--- src/rtl/pipelined_ripple_adder.sv ---
// pipelined_ripple_adder
//   Nbits-wide ripple-carry adder split into Nstages register-separated slices of
//   W = Nbits/Nstages bits each. Stage k adds operand bits [k*W +: W] with the carry
//   registered by stage k-1 (stage 0 uses cin). Results leave the last stage after
//   exactly Nstages accepted cycles. One global enable (adv) advances the whole pipe,
//   so a stalled output freezes every register, including bubbles.
//
// Parameters
//   Nbits    operand/sum width, must be a multiple of Nstages
//   Nstages  number of slices, 1..Nbits
//   signd    0: overflow = carry out of MSB; 1: two's-complement overflow
//
// Ports
//   clk        rising-edge clock
//   rst        asynchronous active-high reset
//   in_valid   a/b/cin valid this cycle
//   in_ready   block accepts a/b/cin this cycle (combinational from out_valid/out_ready)
//   a, b       operands
//   cin        carry into bit 0
//   out_valid  sum/cout/overflow valid
//   out_ready  downstream accepts the result
//   sum        a + b + cin modulo 2^Nbits
//   cout       carry out of bit Nbits-1
//   overflow   cout when signd=0, signed overflow when signd=1
module pipelined_ripple_adder #(
  parameter int unsigned Nbits   = 8,
  parameter int unsigned Nstages = 4,
  parameter bit          signd   = 1'b0
) (
  input  logic             clk,
  input  logic             rst,
  input  logic             in_valid,
  output logic             in_ready,
  input  logic [Nbits-1:0] a,
  input  logic [Nbits-1:0] b,
  input  logic             cin,
  output logic             out_valid,
  input  logic             out_ready,
  output logic [Nbits-1:0] sum,
  output logic             cout,
  output logic             overflow
);

  localparam int unsigned W    = Nbits / Nstages;
  localparam int unsigned Last = Nstages - 1;

  logic adv;

  // Per-stage registers. sum_q holds the slices produced so far at their final bit
  // positions; a_q/b_q carry the operands forward so later stages still see the
  // not-yet-added upper bits and the MSBs needed for signed overflow.
  logic [Nstages-1:0] valid_q;
  logic [Nstages-1:0] carry_q;
  logic [Nbits-1:0]   sum_q [Nstages];
  logic [Nbits-1:0]   a_q   [Nstages];
  logic [Nbits-1:0]   b_q   [Nstages];

  // Stage inputs: stage 0 takes the port values, stage k takes stage k-1's registers.
  logic [Nstages-1:0] valid_in;
  logic [Nstages-1:0] carry_in;
  logic [Nbits-1:0]   a_in   [Nstages];
  logic [Nbits-1:0]   b_in   [Nstages];
  logic [Nbits-1:0]   sum_in [Nstages];

  // Next-state for the slice adders.
  logic [Nbits-1:0]   sum_d [Nstages];
  logic [Nstages-1:0] carry_d;
  logic [W:0]         slice_tmp;

  // A stalled output holds the whole pipe, bubbles included.
  assign adv      = ~out_valid | out_ready;
  assign in_ready = adv;

  for (genvar k = 0; k < Nstages; k++) begin : g_link
    if (k == 0) begin : g_first
      assign valid_in[k] = in_valid;
      assign carry_in[k] = cin;
      assign a_in[k]     = a;
      assign b_in[k]     = b;
      assign sum_in[k]   = '0;
    end else begin : g_next
      assign valid_in[k] = valid_q[k-1];
      assign carry_in[k] = carry_q[k-1];
      assign a_in[k]     = a_q[k-1];
      assign b_in[k]     = b_q[k-1];
      assign sum_in[k]   = sum_q[k-1];
    end
  end

  // Each stage ripples only its own W-bit slice; lower slices pass through unchanged.
  always_comb begin
    slice_tmp = '0;
    carry_d   = '0;
    for (int k = 0; k < Nstages; k++) begin
      sum_d[k] = '0;
    end
    for (int k = 0; k < Nstages; k++) begin
      slice_tmp = {1'b0, a_in[k][k*W +: W]} + {1'b0, b_in[k][k*W +: W]}
                + {{W{1'b0}}, carry_in[k]};
      sum_d[k]             = sum_in[k];
      sum_d[k][k*W +: W]   = slice_tmp[W-1:0];
      carry_d[k]           = slice_tmp[W];
    end
  end

  always_ff @(posedge clk or posedge rst) begin
    if (rst) begin
      valid_q <= '0;
      carry_q <= '0;
      for (int k = 0; k < Nstages; k++) begin
        sum_q[k] <= '0;
        a_q[k]   <= '0;
        b_q[k]   <= '0;
      end
    end else if (adv) begin
      valid_q <= valid_in;
      carry_q <= carry_d;
      for (int k = 0; k < Nstages; k++) begin
        sum_q[k] <= sum_d[k];
        a_q[k]   <= a_in[k];
        b_q[k]   <= b_in[k];
      end
    end
  end

  assign out_valid = valid_q[Last];
  assign sum       = sum_q[Last];
  assign cout      = carry_q[Last];

  // Signed overflow: like-signed operands producing a result of the other sign.
  // Uses the operand MSBs carried down the pipe with the result.
  always_comb begin
    overflow = cout;
    if (signd) begin
      overflow = (a_q[Last][Nbits-1] == b_q[Last][Nbits-1]) &&
                 (sum_q[Last][Nbits-1] != a_q[Last][Nbits-1]);
    end
  end

endmodule

--- config.mk ---
export PLATFORM = ihp-sg13g2
export DESIGN_NAME = pipelined_ripple_adder
export DESIGN_NICKNAME = d
export VERILOG_FILES = /design/src/rtl/pipelined_ripple_adder.sv
export SDC_FILE = /design/constraint.sdc
export NUM_CORES = 1
export LEC_CHECK = 0
export BUFFER_PORTS_ARGS = -buffer_cell sg13g2_buf_2
export CORE_ASPECT_RATIO = 2
export CORE_UTILIZATION = 35
export DETAILED_ROUTE_END_ITERATION = 7
export PLACE_DENSITY = 0.53
export SLEW_MARGIN = 20
export SYNTH_ARGS = -nofsm -noshare
export SYNTH_HDL_FRONTEND = slang
export SYNTH_SLANG_ARGS = --single-unit
--- constraint.sdc ---
create_clock -name clk -period 3.9 [get_ports clk]
set_input_delay 0.585 -clock clk [delete_from_list [all_inputs] [get_ports clk]]
set_output_delay 0.585 -clock clk [all_outputs]
set_load 0.05 [all_outputs]
# Word-level counts from Yosys, hierarchy flattened
# Index checks and enable logic that the tools add are counted.
[totals]
regBits = 76
[classes]
n_addsub = 8
n_bitwise = 2
[ops]
columns = ["cell", "count"]
rows = [
  ["adder 2 x 2 -> 3 bit", 4],
  ["adder 3 x 1 -> 3 bit", 4],
  ["NOT 1 bit", 1],
  ["bitwise OR 1 bit", 1],
]

# Longest topological paths before layout
# Gate-level depths: netlist of the first run.
[depth]
ltp_word = 2
mapped_depth = 5

# Worst setup path before layout of the first run
# No wires, ideal clock.
[synth_path]
path_kind = "input-to-output"
from = "input port out_ready"
to = "output port in_ready"
arrival_ns = 0.910
setup_slack_ns = 2.405
path_stages = 4
path_buffers = 2
path_cell_list = "nor2b_2 inv_1 buf_4 buf_8"
[synth_between]
elab_chain_len = 1
[synth_rtl]
columns = ["element", "line", "text"]
rows = [
  ["start: declaration", "38", "input logic out_ready,"],
  ["bitwise OR 1 bit", "71", "assign adv = ~out_valid | out_ready;"],
  ["end: declaration", "33", "output logic in_ready,"],
]
# Every way passes these cells.

# Final worst setup path of the first run
# Ends and elaborated chain as after synthesis.

==> flow_summary.yaml, run 1 <==
yosys:
  synth_common_cells: "dfrbpq_1, mux2_1, nand2_1, o21ai_1, xor2_1"
  synth_area_mm2: 0.004168
  synth_largest_area_cell: "dfrbpq_1"
  synth_area_leaders: "dfrbpq_1, mux2_1, o21ai_1, nand2_1, xor2_1"
  synth_seq_cells: 52
  netlist_instances: 179
  ys_warn_count: 1
  syn_avg_cell_area_um2: 23.28
  syn_nets: 200
  ys_types: 21
  synth_top_area_share_pct: 61.12
  synth.most_common_cell: "dfrbpq_1"
  synth-seq-area-share_pct: 61.12
  ys.flop_type: "dfrbpq_1"
floorplanning:
  die_area_mm2: 0.02123
  coreArea_mm2: 0.01161
  die_h_um: 189.3
  die_x_um: 112.2
  fp-row-count: 40
  initial_core_util_pct: 35.89
  ios: 33
  nWellTaps: 0
final_layout:
  area_growth_pct: 12.71
  post-route-util_pct: 40.45
  n_antenna_cell: 0
  final_area_mm2: 0.004697
  final_layout_size_suffix_gt1_share_pct: 18.10
  layout.nets: 251
  n_fill_cell: 706
clocking:
  cts_sinks: 52
  postCtsSetupBuffers: 0
  cts_root_buffer: "buf_8"
  clk_pin_slew_ns: 0.03
  cts_buffers: 9
  cts_hold_buf: 0
  cts_tree: "built"
  h-tree-depth: 3
  cts_resized: 0
  clockBufferDepth: 2
  insertion_delay_ns: 0.17
timing:
  setup_tns_ns: 0
  fin_skew_ns: 0.002247
  grt_setup_unrepaired: "no"
  relSlewSlack_pct: 90.16
  worstMarginPinSlew_ns: 0.2466
  drv_fanout: 0
  setup_violations: 0
  maxSlewViolCount: 0
  max_freq_mhz: 607.9
  setup_ws_ns: 2.255
  fin_crit_sh_pct: 42.18
  hold-worst-slack_ns: 0.2824
  hold_viol_final: 0
  period_minus_slack_ns: 1.645
detailed_routing:
  top_layer: "Metal4"
  drc: 0
  drtAntennaViolNets: 0
  num_vias: 1406
  drt-vias-per-instance: 6.060
  wl_metal4_um: 24
  dr.pass1.iters: 4
  wl_metal2_um: 3636
  dr_wl_metal3_um: 2628
  totalWireLength_um: 6288
  routedWlPerCell_um: 27.10
  drt_iter0_drc: 40
setup_path:
  crit_chain: "buf_2 -> nor2b_2 -> inv_1 -> buf_2"
  setup.worst_path.end_class: "primary output"
  path_class: "in2out"
  cp.required_ns: 3.31
  reg2reg_depth: 6
  critPathMaxFanout: 7
  cp-start-kind: "primary input"
  crit_path_top_delay_cell: "buf_2"
  slowest_delay_ns: 0.17
  path_common_cell: "buf_2"
  critPathArrivalTime_ns: 1.06
run_status:
  status: "finished clean"
power_and_ir_drop:
  ir_drop_mv: 3.566
  leakage_nw: 460.1
  power_density_mw_per_mm2: 406.4
placed_design:
  dp_slack_ns: 2.120
  dp_hpwl_um: 4835
  place.gp.congestion: 0.5170
  port_buffers: 32
  placed_cell_area_mm2: 0.004463
global_route:
  grt_pass1_wl_um: 9964
  grt_pass1_vias: 1504
  grt_max_degree: 9
  grt_use_total_pct: 4.435
  overflow: 0
  grt_antenna_before_repair: 0
worst_hold_path:
  min_path_type: "reg2reg"
  min_path_cells: 2
run:
  cap_violations: 0
## metrics by stage
step	std cells	total power, mW
final	232	1.909
after global routing	232	2.007
after CTS	232	1.935
after detailed placement	219	1.632
after global placement	219	1.627
after floorplan	179	1.510
## power breakdown
part / total, mW / internal [mW] / switching, mW
registers: 1.14 / 1.02 / 0.115
clock network: 0.297 / 0.173 / 0.124
logic: 0.472 / 0.238 / 0.234
total: 1.91 / 1.44 / 0.473
## registers in the layout (all words and copies together) (netlist names)
signal	cells
sum_d	12
b_in	12
a_in	12
carry_q	4
sum	8
valid_q	4
## path summary, 6_finish.rpt
check                             end  slack [ns]        from
setup / recovery             in_ready        2.26   out_ready
hold / removal               sum_d[4]        0.28    sum_d[4]
setup reg to reg              a_in[7]        2.55  valid_q[3]
hold reg to reg              sum_d[4]        0.28    sum_d[4]
max in group asynchronous  valid_q[0]        2.36         rst
min in group asynchronous    a_in[12]        0.75         rst
## critical path, delay by kind of cell
kind	cells	cell delay, ns
AND/OR/NAND/NOR	1	0.12
buffers and inverters	3	0.36
## routing by layer
metal   vias up  global-route usage (%)
Metal1      784                       -
Metal2      618                   11.53
Metal3        4                   6.704
Metal4        0                       0
Metal5        -                       0
## logic make-up (layout without fill, tap and decap cells)
group | after synthesis | count (layout) | share of synthesized area, %
DFF | 52 | 52 | 61.12
and+or+nand+nor | 42 | 42 | 9.055
muxes | 39 | 39 | 16.98
AOI/OAI and AO/OA | 24 | 24 | 5.747
xor gates and xnor gates | 12 | 12 | 4.179
buffers and inverters | 10 | 63 | 2.917
## area by class of cell
type                            instances  area (um2)  area share (%)
Sequential cell                        52        2547           54.23
Timing Repair Buffer                   48       406.4           8.652
Clock inverter                          4       21.77          0.4635
Clock buffer                            9       212.3           4.519
Inverter                                2       10.89          0.2317
Multi-Input combinational cell        117        1499           31.90
## cells in the final DEF (no fill, tap or decap)
cell / instances
o21ai_1: 16
mux2_1: 39
a221oi_1: 4
buf_1: 16
or4_1: 4
nor2_1: 4
inv_1: 6
a21oi_1: 4
nand3_1: 4
nand2b_1: 1
nand2_1: 16
xnor2_1: 4
buf_2: 32
nor2b_2: 1
or2_1: 4
and2_1: 4
dfrbpq_1: 52
buf_8: 9
nand4_1: 4
xor2_1: 8
Note: power is estimated with default switching activity, not from simulation.
==> run 2: changes to the inputs <==
- clock period: 3.9 -> 1.6 ns (I/O delays scaled with it)
==> run 2 against run 1 <==
Net effect:
- power increased by 140%
- cell count rose by 1.3%
- clock power up 150%
- combinational power is 140% higher
- largest power group unchanged
- clock-buffer cell count stayed put
- design area is 0.58% higher
==> flow_summary.yaml, run 2 (synthesis results as in run 1) <==
run_status:
  status: "finished clean"
clocking:
  cts_root_buffer: "buf_8"
  clockBufferDepth: 2
  cts_tree: "built"
  postCtsSetupBuffers: 0
  clk_pin_slew_ns: 0.03
  cts_hold_buf: 0
  h-tree-depth: 3
  cts_sinks: 52
  cts_buffers: 9
  insertion_delay_ns: 0.18
  cts_resized: 0
timing:
  max_freq_mhz: 888.2
  maxSlewViolCount: 0
  hold_viol_final: 0
  fin_crit_sh_pct: 70.37
  grt_setup_unrepaired: "no"
  drv_fanout: 0
  relSlewSlack_pct: 91.12
  period_minus_slack_ns: 1.126
  setup_violations: 0
  worstMarginPinSlew_ns: 0.2227
  fin_skew_ns: 0.002007
  setup_tns_ns: 0
setup_path:
  cp.required_ns: 1.36
  crit_chain: "nor2b_2 -> inv_1 -> buf_2"
  critPathArrivalTime_ns: 0.89
  cp_top_family: "buffers and inverters"
  cp-start-kind: "register"
  path_class: "reg2out"
  setup.worst_path.end_class: "primary output"
  critPathMaxFanout: 8
  slowest_delay_ns: 0.19
  crit_path_top_delay_cell: "dfrbpq_1"
  critPathBufInv: 2
detailed_routing:
  drt_iter0_drc: 68
  dr.pass1.iters: 2
  dr_wl_metal3_um: 2659
  routedWlPerCell_um: 26.57
  num_vias: 1446
  wl_metal4_um: 15
  drtAntennaViolNets: 0
  wl_metal2_um: 3569
  drc: 0
  totalWireLength_um: 6244
  drt-vias-per-instance: 6.153
global_route:
  use_metal3_pct: 6.756
  overflow: 0
  grt_antenna_before_repair: 0
  grt_pass1_vias: 1558
  grt_pass1_wl_um: 10120
  grt_max_degree: 9
  use_metal2_pct: 11.77
  busiest_layer: "Metal2"
  grt_use_total_pct: 4.503
  use_metal4_pct: 0
power_and_ir_drop:
  power_density_mw_per_mm2: 985.7
  switching_share_pct: 24.73
  switching_power_mw: 1.152
  intPower_mw: 3.505
  power_frac_comb_pct: 24.7
  leakage_nw: 452.7
  total_power_mw: 4.657
  p_seq_share_pct: 59.6
  ir_drop_mv: 4.346
  clkPwrFrac_pct: 15.7
run:
  cap_violations: 0
floorplanning:
  ios: 33
  fp-row-count: 40
  nWellTaps: 0
  die_h_um: 189.3
  die_area_mm2: 0.02123
  coreArea_mm2: 0.01161
  die_x_um: 112.2
  initial_core_util_pct: 35.89
final_layout:
  n_antenna_cell: 0
  final_cell_mix: "dfrbpq_1, mux2_1, buf_2"
  final_common_cell: "dfrbpq_1"
  area_growth_pct: 13.37
  layout.nets: 254
  n_fill_cell: 728
  final_layout_size_suffix_gt1_share_pct: 19.15
placed_design:
  port_buffers: 32
  place.gp.congestion: 0.5220
  dp_hpwl_um: 4747
worst_hold_path:
  min_path_type: "in2reg"
run 2: cell type report:
class	count	area, um2	share of cell area (%)
Sequential cell	52	2547	53.92
Multi-Input combinational cell	117	1499	31.72
Timing Repair Buffer	51	433.6	9.178
Clock buffer	9	212.3	4.493
Clock inverter	4	21.77	0.4608
Inverter	2	10.89	0.2304
run 2: power by group through the flow:
stage | Sequential [mW] | Clock (mW) | Combinational [mW]
3_5_place_dp | 2.80 | 0 | 1.17
4_1_cts | 2.79 | 0.751 | 1.17
2_1_floorplan | 2.91 | 0 | 0.773
5_1_grt | 2.84 | 0.800 | 1.26
6_report | 2.77 | 0.731 | 1.15
3_3_place_gp | 2.79 | 0 | 1.16
run 2: final timing paths:
kind                            depth (start not counted)  startpoint  slack [ns]   endpoint
worst min register to register                          2    sum_d[4]        0.28   sum_d[4]
max in group asynchronous                               4         rst        0.79  sum_d[11]
worst max register to register                          5  valid_q[3]        0.48   b_in[19]
min in group asynchronous                               2         rst        0.44   a_in[23]
worst min-delay path                                    2        a[7]        0.25   a_in[23]
worst max-delay path                                    3  valid_q[3]        0.47   in_ready
run 2: metal layers:
layer	vias to the layer above	part of all wire, %
Metal5	-	0
Metal2	657	57
Metal1	783	-
Metal3	6	43
Metal4	0	0.24
run 2: per-stage QoR:
step	area [um2]	hold WS, ns	utilization (%)	setup WS (ns)	cells
floorplan	4168	0.2621	-	0.2420	179
global placement	4491	0.2703	38.67	0.4645	222
detailed placement	4491	0.2775	38.67	0.4005	222
CTS	4725	0.2387	40.69	0.4409	235
global route	4725	0.2335	40.69	0.3960	235
finish	4725	0.2510	40.69	0.4741	235
==> run 3: changes to the inputs <==
- PLACE_DENSITY: 0.53 -> 0.55
- clock period: 1.6 -> 0.9 ns (I/O delays scaled with it)
==> run 3 against run 2 <==
Net effect:
- first-iteration DRC count fell by 2.9%
- clock skew barely moved
- via count fell by 1.2%
- sequential share of layout area fell by 3.2 points
- sequential power rose by 78%
- worst setup slack got worse by 0.44 ns
- global-route usage fell by 0.12 points
- register-to-register slack got worse by 0.44 ns
- combinational power rose by 100%
- sequential cell count did not move
- critical path type unchanged
- largest power group unchanged
- highest routed layer unchanged
==> flow_summary.yaml, run 3 (synthesis results as in run 1) <==
run_status:
  status: "finished clean"
setup_path:
  worstReg2RegStart: "valid_q[3]"
  path_class: "reg2out"
  cp.required_ns: 0.76
  cp-start-kind: "register"
  critPathMaxFanout: 5
  cp_top_family: "buffers and inverters"
  critPathArrivalTime_ns: 0.73
  worstReg2RegEnd: "a_in[6]"
  slowest_delay_ns: 0.18
  crit_chain: "nor2b_2 -> inv_4 -> buf_8 -> buf_16"
  critPathBufInv: 3
  r2r_slack_ns: 0.04
  reg2reg_depth: 5
  setup.worst_path.end_class: "primary output"
  crit_path_top_delay_cell: "dfrbpq_2"
floorplanning:
  die_area_mm2: 0.02123
  die_x_um: 112.2
  ios: 33
  die_h_um: 189.3
  initial_core_util_pct: 35.89
  nWellTaps: 0
  fp-row-count: 40
  coreArea_mm2: 0.01161
placed_design:
  dp_cells: 226
  dp_hpwl_um: 4656
  port_buffers: 32
  place.gp.congestion: 0.4997
final_layout:
  final_common_cell: "dfrbpq_1"
  area_growth_pct: 20.55
  n_fill_cell: 709
  layout.nets: 266
  stdcell_count: 247
  multi_input_area_mm2: 0.001499
  final_layout_size_suffix_gt1_share_pct: 24.70
  layout.area.seq_mm2: 0.002549
  final_cell_mix: "dfrbpq_1, mux2_1, buf_2"
  n_antenna_cell: 0
clocking:
  clockBufferDepth: 2
  h-tree-depth: 3
  cts_root_buffer: "buf_8"
  cts_sinks: 52
  cts_hold_buf: 0
  cts_tree: "built"
  cts_buffers: 9
  clk_pin_slew_ns: 0.03
  insertion_delay_ns: 0.18
power_and_ir_drop:
  power_density_mw_per_mm2: 1700
  ir_drop_mv: 7.903
  leakage_nw: 443.5
timing:
  hold-worst-slack_ns: 0.1437
  relSlewSlack_pct: 90.66
  maxSlewViolCount: 0
  drv_fanout: 0
  grt_setup_unrepaired: "yes"
  period_minus_slack_ns: 0.8635
  max_freq_mhz: 1158
  fin_crit_sh_pct: 95.94
  hold_viol_final: 0
  worstMarginPinSlew_ns: 0.2342
  fin_skew_ns: 0.001617
  setup_violations: 0
global_route:
  grt_use_total_pct: 4.387
  overflow: 0
  grt_antenna_before_repair: 0
  grt_pass1_vias: 1555
  grt_max_degree: 9
  grt_pass1_wl_um: 9734
detailed_routing:
  dr.pass1.iters: 4
  drc: 0
  totalWireLength_um: 6133
  routedWlPerCell_um: 24.83
  drtAntennaViolNets: 0
  num_vias: 1429
  drt_iter0_drc: 66
  drt-vias-per-instance: 5.785
worst_hold_path:
  min_to: "a_in[20]"
  min_path_cells: 2
  min_from: "a[4]"
  min_path_type: "in2reg"
run:
  cap_violations: 0
==> run 3: cell types whose count changed in the layout (fill, tap and decap cells not counted), sizes merged <==
cell | before | now
buf | 60 | 72
==> run 3: worst reg2reg max path, delay by kind of cell (launching register included) <==
kind / cells / stage delay, ns
AND/OR/NAND/NOR: 1 / 0.15
buffers and inverters: 3 / 0.27
multiplexers: 1 / 0.15
flip-flops: 1 / 0.18
==> run 3: routing by layer <==
layer | routed length, um | vias up | GRT usage, %
Metal3 | 2611 | 6 | 6.704
Metal5 | 0 | - | 0
Metal4 | 22 | 0 | 0
Metal1 | - | 815 | -
Metal2 | 3500 | 608 | 11.31
==> run 3: cell type report <==
type                       instances  area share (%)
clock buffer                       9           4.225
sequential                        52           50.74
multi-input combinational        117           29.83
clock inverter                     4          0.4334
inverter                           2          0.3611
timing repair buffer              63           14.41
==> run 3: worst max-delay path by stage <==
| stage | end | start | slack (ns) | depth (start not counted) |
|---|---|---|---|---|
| floorplan | carry_q[3] | valid_q[3] | 0.002 | 5 |
| detailed placement | a_in[20] | valid_q[3] | 0.002 | 4 |
| global route | in_ready | valid_q[3] | -0.01 | 4 |
| CTS | in_ready | valid_q[3] | 0.0001 | 4 |
| finish | in_ready | valid_q[3] | 0.04 | 4 |
| global placement | a_in[12] | valid_q[3] | 0.03 | 4 |
==> run 3: power breakdown <==
| group | switching (mW) | internal, mW |
|---|---|---|
| registers | 0.484 | 4.44 |
| clock network | 0.549 | 0.748 |
| logic | 1.05 | 1.27 |
==> run 3: timing repair <==
action                     CTS  global route
setup buffers                0             8
gates resized for setup      6             4
setup endpoints to repair    1             4
==> run 3: metrics by stage <==
step                      area (um2)  total power [mW]  utilization [%]  TNS [ns]  setup WS (ns)
final                           5024             8.540            43.27         0        0.03651
after global routing            5024             8.970            43.27  -0.01771       -0.01294
after CTS                       4912             8.526            42.30         0      0.0001079
after detailed placement        4650             7.185            40.05         0       0.002246
after global placement          4650             7.144            40.05         0        0.02602
after floorplan                 4193             6.567                -         0       0.001891
